<file path="src/rtl/p_accumulator.sv">
// p_accumulator: 48-bit add/sub ALU feeding the P register of the DSP slice.
// Latency: 1 cycle with PREG=1 (P/CARRYOUT registered), 0 cycles with PREG=0.
// No backpressure: CEP freezes P, CARRYOUT and the detect history; RSTP clears regardless of CEP.
//
// Ports:
//   clk, rst_n       rising-edge clock, asynchronous active-low reset
//   RSTP, CEP        synchronous clear / clock enable for P, CARRYOUT, det_past
//   X, C             48-bit operands; X_SEL gates X, Z_SEL picks 0 / P / C / P>>>17
//   SUB, CARRYIN     0: Z + X + CARRYIN ; 1: Z - (X + CARRYIN)
//   PATTERNDETECT    registered match flag for the current P (drives autoreset)
//   P, CARRYOUT      48-bit result and bit 48 of the 49-bit sum
module p_accumulator #(
  parameter int PREG             = 1,
  parameter int AUTORESET_PATDET = 0
) (
  input  logic        clk,
  input  logic        rst_n,
  input  logic        RSTP,
  input  logic        CEP,
  input  logic [47:0] X,
  input  logic [47:0] C,
  input  logic        X_SEL,
  input  logic [1:0]  Z_SEL,
  input  logic        SUB,
  input  logic        CARRYIN,
  input  logic        PATTERNDETECT,
  output logic [47:0] P,
  output logic        CARRYOUT
);

  localparam bit HAS_PREG = (PREG != 0);

  // Out-of-range autoreset modes behave as NO_RESET.
  localparam int AR_MODE = (AUTORESET_PATDET == 1 || AUTORESET_PATDET == 2) ?
                           AUTORESET_PATDET : 0;

  logic [47:0] p_q;
  logic        co_q;
  logic        det_past;
  logic [47:0] p_shr;
  logic [47:0] xop;
  logic [47:0] zop;
  logic [48:0] r;
  logic        ar;

  assign p_shr = $signed(p_q) >>> 17;

  always_comb begin
    xop = '0;
    if (X_SEL) begin
      xop = X;
    end
  end

  // P feedback is only meaningful when P is registered; without PREG the
  // feedback selections read zero so no combinational loop is formed.
  always_comb begin
    zop = '0;
    case (Z_SEL)
      2'b01:   zop = HAS_PREG ? p_q   : '0;
      2'b10:   zop = C;
      2'b11:   zop = HAS_PREG ? p_shr : '0;
      default: zop = '0;
    endcase
  end

  // Subtraction is Z + ~X + ~CARRYIN over 48 bits, so bit 48 of the result is
  // a "no borrow" flag: 1 when Z >= X + CARRYIN.
  always_comb begin
    if (SUB) begin
      r = {1'b0, zop} + {1'b0, ~xop} + {48'd0, ~CARRYIN};
    end else begin
      r = {1'b0, zop} + {1'b0, xop} + {48'd0, CARRYIN};
    end
  end

  always_comb begin
    ar = 1'b0;
    case (AR_MODE)
      1:       ar = PATTERNDETECT;
      2:       ar = det_past & ~PATTERNDETECT;  // match just lost
      default: ar = 1'b0;
    endcase
  end

  // With PREG=0 the registers are held at zero and never reach the outputs.
  always_ff @(posedge clk or negedge rst_n) begin
    if (!rst_n) begin
      p_q      <= '0;
      co_q     <= 1'b0;
      det_past <= 1'b0;
    end else if (!HAS_PREG || RSTP) begin
      p_q      <= '0;
      co_q     <= 1'b0;
      det_past <= 1'b0;
    end else if (CEP) begin
      det_past <= PATTERNDETECT;
      if (ar) begin
        p_q  <= '0;
        co_q <= 1'b0;
      end else begin
        p_q  <= r[47:0];
        co_q <= r[48];
      end
    end
  end

  assign P        = HAS_PREG ? p_q  : r[47:0];
  assign CARRYOUT = HAS_PREG ? co_q : r[48];

endmodule

</file>
<file path="config.mk">
export PLATFORM = ihp-sg13g2
export DESIGN_NAME = p_accumulator
export DESIGN_NICKNAME = d
export VERILOG_FILES = /design/src/rtl/p_accumulator.sv
export SDC_FILE = /design/constraint.sdc
export NUM_CORES = 1
export LEC_CHECK = 0
export BUFFER_PORTS_ARGS = -buffer_cell sg13g2_buf_2
export CAP_MARGIN = 20
export CORE_MARGIN = 22
export CORE_UTILIZATION = 60
export CTS_CLUSTER_SIZE = 8
export DETAILED_ROUTE_END_ITERATION = 16
export GPL_TIMING_DRIVEN = 1
export PLACE_DENSITY = 0.89
export SETUP_SLACK_MARGIN = 0.2
export SKIP_LAST_GASP = 1
export SLEW_MARGIN = 20
export SYNTH_ARGS = -nofsm -noshare
export SYNTH_HDL_FRONTEND = slang
export SYNTH_SLANG_ARGS = --single-unit
</file>
<file path="constraint.sdc">
create_clock -name clk -period 3.3 [get_ports clk]
set_clock_uncertainty 0.2 [all_clocks]
set_input_delay 0.33 -clock clk [delete_from_list [all_inputs] [get_ports clk]]
set_output_delay 0.33 -clock clk [all_outputs]
set_load 0.01 [all_outputs]
</file>
==> results of run 1 <==
## Yosys cell counts (16+ instances only)
cell type        instances
sg13g2_a22oi_1          59
sg13g2_nor3_1           48
sg13g2_buf_8            16
sg13g2_buf_2            54
sg13g2_nor2_1          191
sg13g2_nand2_1         189
sg13g2_o21ai_1         218
sg13g2_inv_1            61
sg13g2_a221oi_1         63
sg13g2_buf_4            30
sg13g2_mux2_1           83
sg13g2_nand3_1          56
sg13g2_nand2b_1         40
sg13g2_xor2_1           24
sg13g2_xnor2_1          83
sg13g2_and3_1           20
sg13g2_nand4_1          25
sg13g2_and2_1           93
sg13g2_nor2b_1          36
sg13g2_a21o_1           61
sg13g2_buf_1           147
sg13g2_a21oi_1         173
sg13g2_or2_1            26
sg13g2_dfrbpq_1         49
## cell type report
class / count / area (µm²)
Timing Repair Buffer: 483 / 4110
Multi-Input combinational cell: 1554 / 15900
Clock inverter: 7 / 38.1
Fill cell: 1758 / 11600
Sequential cell: 49 / 2400
Clock buffer: 9 / 212
Inverter: 62 / 339
## tightest hold or removal path: stages, from the launching register on
cell and delay (ns):
sg13g2_dfrbpq_1 0.20, sg13g2_nand3_1 0.05, sg13g2_nand2_1 0.05
## timing repair
item | CTS | global route
pin swaps | 12 | 54
setup endpoints to repair | 12 | 31
gates resized for setup | 3 | 32
setup buffers | 13 | 63
## stage by stage
stage,TNS (ns),area [µm²]
finish,0,23000
global route,0,23000
CTS,0,22300
detailed placement,-0.203,22000
global placement,0,22000
floorplan,0,21000
## how the worst min path moves through the flow
stage | start | cells past startpoint | slack [ns] | endpoint
3_5_place_dp | P[12] | 2 | 0.1 | P[12]
6_report | P[12] | 2 | 0.13 | P[12]
2_1_floorplan | P[12] | 2 | 0.11 | P[12]
3_3_place_gp | P[12] | 2 | 0.09 | P[12]
4_1_cts | P[12] | 2 | 0.11 | P[12]
5_1_grt | P[12] | 2 | 0.15 | P[12]
## registers in the layout, summed over array words and instances, names as in the netlist
register and count:
P 48, CARRYOUT 1
## logic make-up after synthesis
| kind of cell | synth area share, % |
|---|---|
| AO/OA/AOI/OAI | 28.5 |
| XOR/XNOR | 7.41 |
| AND/OR/NAND/NOR | 32.2 |
| flip-flops | 11.4 |
| multiplexers | 7.28 |
| buffers and inverters | 13.1 |
## power breakdown
group	internal, mW	switching [mW]
Combinational	0.679	1.02
Sequential	0.893	0.0794
Clock	0.208	0.172
Total	1.78	1.27
## metal layers
| layer | global-route usage (%) | vias up | wire (µm) |
|---|---|---|---|
| Metal5 | 0.0706 | - | 376 |
| Metal4 | 3.10 | 52 | 12100 |
| Metal3 | 19.9 | 1683 | 24900 |
| Metal2 | 37.2 | 7238 | 27600 |
| Metal1 | - | 7135 | - |
==> Flow_metrics.wiki, run 1 <==
{| class="wikitable"
! Metric !! Value
|-
| Slowest cell on the critical path || sg13g2_mux2_1
|-
| Pre-CTS WS || -0.116 ns
|-
| Maximum number of pins on one net before global-route repair || 9
|-
| Crit-path max cell delay || 0.25 ns
|-
| Leftover overflow at the end of global routing || 0
|-
| Nets || 2,265
|-
| Hold/Removal Path Class || reg -> reg
|-
| Antenna violations before repair || 0
|-
| Post-layout min period || 3.09 ns
|-
| Setup repair after global routing missed its margin || true
|-
| YS warnings || 1
|-
| HPWL after DPL || 50,400 µm
|-
| Buffers plus inverters on the worst setup path || 4
|-
| Clock latency on the worst-skew pair || 0.18 ns
|-
| Ratio of routed vias to standard cells || 7.44
|-
| Post-Route Hold Slack || 0.133 ns
|-
| Static Leakage || 867 nW
|-
| TritonRoute pass-1 iters || 5
|-
| Synthesized Nets || 2,019
|-
| Number of instances in the synthesized netlist || 1,913
|-
| Capture point of the critical path || P[21]
|-
| Startpoint class of the critical path || input port
|-
| Cts bufs inserted || 9
|-
| Starting density of the core || 60.6%
|-
| Clock transition at the register clock pins on the worst setup and hold paths after CTS || 0.03 ns
|-
| Core region area || 0.0346 mm²
|-
| Family with the most delay on the worst path || compound AO/OA/AOI/OAI gates
|-
| Global-route wire length before repair || 93,300 µm
|-
| Power per cell area || 133 mW/mm²
|-
| Result of the run || completed
|-
| Post-synthesis cell type count || 39
|-
| Area fraction of the dominant cell type after synthesis || 11.4%
|-
| Floorplan row count || 49
|-
| First-iteration detailed-routing DRC count || 1,718
|-
| Worst slew pin tran || 0.380 ns
|-
| WP data arrival || 2.93 ns
|-
| Sort of element at the end of the critical path || flop
|-
| Worst Setup SP || Z_SEL[0]
|-
| Cell repeated most along the worst path || sg13g2_a221oi_1
|-
| Final estimated routing congestion in global placement || 0.584
|-
| Slack of the worst reg-to-reg path || 0.27 ns
|-
| Overall via count from detail_route || 16,100
|-
| Series of cell instances along the critical path || buf_8, buf_2, buf_1, mux2_1, a22oi_1, nor2_1, nor2_1, a21oi_2, a221oi_1, buf_1, nand2b_2, and4_1, a221oi_1, a21o_1, a221oi_1, a21oi_1, xnor2_1, a21oi_1
|-
| Final Hold Fails || 0
|-
| Highest ir drop seen on vdd || 3.40 mV
|-
| Primary flip-flop cell chosen by synthesis mapping || sg13g2_dfrbpq_1
|-
| Final Max Tran Viols || 0
|-
| Depth of the most critical reg-to-reg path || 18
|-
| Worst path depth || 18
|-
| Worst Path Class, Setup || in -> reg
|-
| Reg-to-reg endpoint || CARRYOUT
|-
| Cell total after placement || 2,072
|-
| Vertical die dimension || 231 µm
|-
| Most common cell after layout, fill and taps aside || sg13g2_buf_1
|-
| Cts-stage hold buffer count || 0
|-
| Synth area leaders || sg13g2_dfrbpq_1 11%, sg13g2_o21ai_1 9.4%, sg13g2_a21oi_1 7.5%
|-
| Crit-path max FO || 6
|-
| Input/output buffers || 153
|-
| Clock root buffer || sg13g2_buf_8
|-
| Number of nets still failing antenna checks after routing || 0
|-
| Number of global-route vias before repair || 13,800
|-
| Worst flop-to-flop path startpoint || P[38]
|-
| Required time of the critical path || 3.14 ns
|-
| Total die area || 0.0533 mm²
|-
| Pins over their fanout limit || 0
|-
| Total global routing track utilization || 14.5%
|-
| Maximum capacitance violations || 0
|-
| Number of antenna repair diodes || 0
|-
| Fin worst setup slack || 0.209 ns
|-
| Sum of internal, switching and leakage power || 3.05 mW
|-
| Drc violations || 0
|-
| Achievable Freq || 0.324 GHz
|-
| Share of the clock period used by the worst path || 93.7%
|-
| Horiz. Die Dim || 231 µm
|-
| Slew headroom || 84.8%
|-
| Fraction of layout cells with a size suffix above 1 || 11.7%
|-
| Total wire length || 64,900 µm
|-
| Sequential fraction of the synthesis area || 11.4%
|-
| Maximum root-to-sink buffer count || 2
|-
| I/O pin count || 155
|-
| N_taps || 0
|-
| Number of setup violations in the final report || 0
|-
| DR WL/cell || 30.0 µm
|-
| Synthesized area per cell || 11.0 µm²
|-
| Final Util || 66.5%
|-
| Post-synthesis instance area || 0.0210 mm²
|-
| Layout overhead on the synthesized area || 9.67%
|-
| Final standard cell count with taps included and fillers excluded || 2,164
|-
| Clock sink count || 49
|-
| TritonCTS clock tree || done
|-
| Synthesis-stage register bit count || 49
|-
| Maximum level of the CTS H-tree || 3
|-
| Largest area contributor in the netlist || sg13g2_dfrbpq_1
|-
| Commonest cells after routing, fill and taps aside || 269 x sg13g2_buf_1, 218 x sg13g2_o21ai_1, 195 x sg13g2_buf_2
|}
(Power assumes the default switching activity.)
==> inputs of run 2 (changes only) <==
Clock period 3.3 ns to 4 ns, I/O delays scaled along.
==> Flow_metrics.wiki, run 2 (synthesized netlist as in run 1, its figures left out) <==
{| class="wikitable"
! Metric !! Value
|-
| WP data arrival || 3.47 ns (+0.54 ns)
|-
| Worst path depth || 19 (+1)
|-
| Overall via count from detail_route || 14,700 (-8.9%)
|-
| Pins over their fanout limit || 0 (unchanged)
|-
| Total wire length || 56,900 µm (-12%)
|-
| TritonCTS clock tree || done
|-
| Sort of element at the end of the critical path || flop
|-
| Ratio of routed vias to standard cells || 7.31 (-1.9%)
|-
| N_taps || 0 (unchanged)
|-
| Depth of the most critical reg-to-reg path || 15 (-3)
|-
| Drc violations || 0 (unchanged)
|-
| Starting density of the core || 60.6% (unchanged)
|-
| Total global routing track utilization || 13.6% (-0.85 points)
|-
| Setup tns final || 0 ns (unchanged)
|-
| Setup repair after global routing missed its margin || false
|-
| Part of the total power dissipated in combinational logic || 52.9% (-2.8 points)
|-
| Static Leakage || 930 nW (+7.3%)
|-
| Clock root buffer || sg13g2_buf_8
|-
| Buffers plus inverters on the worst setup path || 5 (+1)
|-
| Number of gates given a new drive strength after cts || 0 (-3)
|-
| DR WL/cell || 28.3 µm (-5.5%)
|-
| Input/output buffers || 153 (unchanged)
|-
| Number of setup violations in the final report || 0 (unchanged)
|-
| Fraction of layout cells with a size suffix above 1 || 9.71% (-2.0 points)
|-
| Layout filler cell count || 1,903 (+8.2%)
|-
| Final Max Tran Viols || 0 (unchanged)
|-
| Slack of the worst reg-to-reg path || 0.87 ns (+0.60 ns)
|-
| Reg-to-reg endpoint || P[45]
|-
| Number of antenna repair diodes || 0 (unchanged)
|-
| Clock share of power || 13.4% (+1.0 points)
|-
| Slowest cell on the critical path || sg13g2_nor4_1
|-
| Series of cell instances along the critical path || buf_2, buf_1, nor2b_2, buf_1, buf_1, a22oi_1, and2_1, nand2b_1, nor4_1, a221oi_1, buf_2, nand2b_1, nand2b_1, a21oi_2, o21ai_1, nand4_1, a221oi_1, xnor2_1, a21oi_1
|-
| Sequential standard cell area || 0.00240 mm² (unchanged)
|-
| Switching power share of the total || 41.0% (-0.61 points)
|-
| Worst Path Class, Setup || in -> reg
|-
| Most common cell after layout, fill and taps aside || sg13g2_o21ai_1
|-
| Clock sink count || 49 (unchanged)
|-
| Commonest cells after routing, fill and taps aside || 218 x sg13g2_o21ai_1, 191 x sg13g2_nor2_1, 189 x sg13g2_nand2_1
|-
| Multi-input gate area || 0.0158 mm² (-0.53%)
|-
| Post-layout min period || 3.61 ns
|-
| Final estimated routing congestion in global placement || 0.604 (+3.4%)
|-
| Horiz. Die Dim || 231 µm (unchanged)
|-
| Result of the run || completed
|-
| Maximum number of pins on one net before global-route repair || 9 (unchanged)
|-
| Slew headroom || 80.0% (-4.9 points)
|-
| Largest register FFs || 48 (unchanged)
|-
| Sink of the worst hold path || P[12]
|-
| Number of global-route vias before repair || 13,200 (-4.2%)
|-
| Required time of the critical path || 3.85 ns (+0.71 ns)
|-
| Sum of internal, switching and leakage power || 2.37 mW (-22%)
|-
| Nets || 2,110 (-6.8%)
|-
| Sequential group share of total power || 33.7% (+1.8 points)
|-
| Maximum capacitance violations || 0 (unchanged)
|-
| First-iteration detailed-routing DRC count || 1,475 (-14%)
|-
| Layout overhead on the synthesized area || 2.49%
|-
| Cts-stage hold buffer count || 0 (unchanged)
|-
| Cts bufs inserted || 9 (unchanged)
|-
| Crit-path max cell delay || 0.24 ns (about the same)
|-
| Share of the clock period used by the worst path || 90.3%
|-
| Final Hold Fails || 0 (unchanged)
|-
| Clock transition at the register clock pins on the worst setup and hold paths after CTS || 0.03 ns (about the same)
|-
| Number of stages on the worst hold path || 2 (unchanged)
|-
| Hold Path Origin || P[12]
|-
| Crit-path max FO || 8 (+2)
|-
| TritonRoute pass-1 iters || 5 (unchanged)
|-
| Hold/Removal Path Class || reg -> reg
|-
| Vertical die dimension || 231 µm (unchanged)
|-
| HPWL after DPL || 47,600 µm (-5.5%)
|-
| Maximum level of the CTS H-tree || 3 (unchanged)
|-
| Worst flop-to-flop path startpoint || P[33]
|-
| Achievable Freq || 0.277 GHz
|-
| Total net switching power || 0.973 mW (-23%)
|-
| Global-route wire length before repair || 88,100 µm (-5.6%)
|-
| Highest ir drop seen on vdd || 2.84 mV (-17%)
|-
| Clock latency on the worst-skew pair || 0.18 ns (about the same)
|-
| Maximum root-to-sink buffer count || 2 (unchanged)
|-
| Startpoint class of the critical path || input port
|-
| Power per cell area || 110 mW/mm² (-17%)
|-
| Int Power || 1.40 mW (-22%)
|-
| Family with the most delay on the worst path || simple AND/OR/NAND/NOR gates
|-
| Floorplan row count || 49 (unchanged)
|-
| Number of nets still failing antenna checks after routing || 0 (unchanged)
|-
| Leftover overflow at the end of global routing || 0 (unchanged)
|-
| Total die area || 0.0533 mm² (unchanged)
|-
| Core region area || 0.0346 mm² (unchanged)
|-
| I/O pin count || 155 (unchanged)
|-
| Worst slew pin tran || 0.502 ns (+0.122 ns)
|-
| Number of setup buffers added after CTS || 0 (-13)
|-
| Antenna violations before repair || 0 (unchanged)
|}
==> run 2: cell count changes in the layout (fill, tap and decap cells not counted), sizes merged <==
cell and change:
buf -155
==> run 2: worst max-delay path by stage <==
| stage | startpoint | to | slack (ns) |
|---|---|---|---|
| global placement | Z_SEL[0] | CARRYOUT | 0.38 |
| finish | Z_SEL[0] | P[47] | 0.39 |
| detailed placement | Z_SEL[0] | P[47] | 0.31 |
| CTS | Z_SEL[0] | P[47] | 0.48 |
| global route | Z_SEL[0] | CARRYOUT | 0.20 |
| floorplan | Z_SEL[0] | P[44] | 1.11 |
==> run 2: area by class of cell <==
class                           count  area share (%)
Multi-Input combinational cell   1554            73.6
Inverter                           62            1.58
Clock inverter                      7           0.177
Clock buffer                        9           0.988
Timing Repair Buffer              328            12.5
Sequential cell                    49            11.2
==> run 2: worst reg2reg max path: stages, from the launching register on <==
cell	delay, ns
sg13g2_dfrbpq_1	0.27
sg13g2_mux2_1	0.18
sg13g2_a22oi_1	0.25
sg13g2_buf_1	0.19
sg13g2_a22oi_1	0.09
sg13g2_or3_1	0.17
sg13g2_a22oi_1	0.09
sg13g2_o21ai_1	0.14
sg13g2_a221oi_1	0.38
sg13g2_or2_1	0.17
sg13g2_o21ai_1	0.09
sg13g2_a221oi_1	0.34
sg13g2_o21ai_1	0.13
sg13g2_a21oi_1	0.12
sg13g2_xor2_1	0.13
sg13g2_a21oi_1	0.07
==> run 2: through the flow <==
step	utilization, %	hold slack (ns)	cells	cell area (µm²)	setup slack, ns
final	62.1	0.118	2009	21500	0.386
after global placement	61.4	0.0964	1991	21200	0.378
after detailed placement	61.4	0.106	1991	21200	0.312
after floorplan	-	0.107	1913	21000	1.11
after CTS	62.1	0.116	2007	21500	0.479
after global routing	62.1	0.132	2009	21500	0.203
==> run 2: metal layers <==
layer / vias to the layer above / wire, µm / global-route usage [%]
Metal3: 1202 / 23100 / 19.2
Metal1: 6818 / - / -
Metal2: 6624 / 25200 / 34.6
Metal4: 32 / 8420 / 2.79
Metal5: - / 220 / 0
==> run 2: power by group through the flow <==
stage          combinational (mW)  clock [mW]  sequential [mW]
2_1_floorplan               0.947           0            0.782
3_3_place_gp                 1.17           0            0.802
3_5_place_dp                 1.21           0            0.803
4_1_cts                      1.22       0.312            0.798
5_1_grt                      1.36       0.330            0.805
6_report                     1.25       0.317            0.799
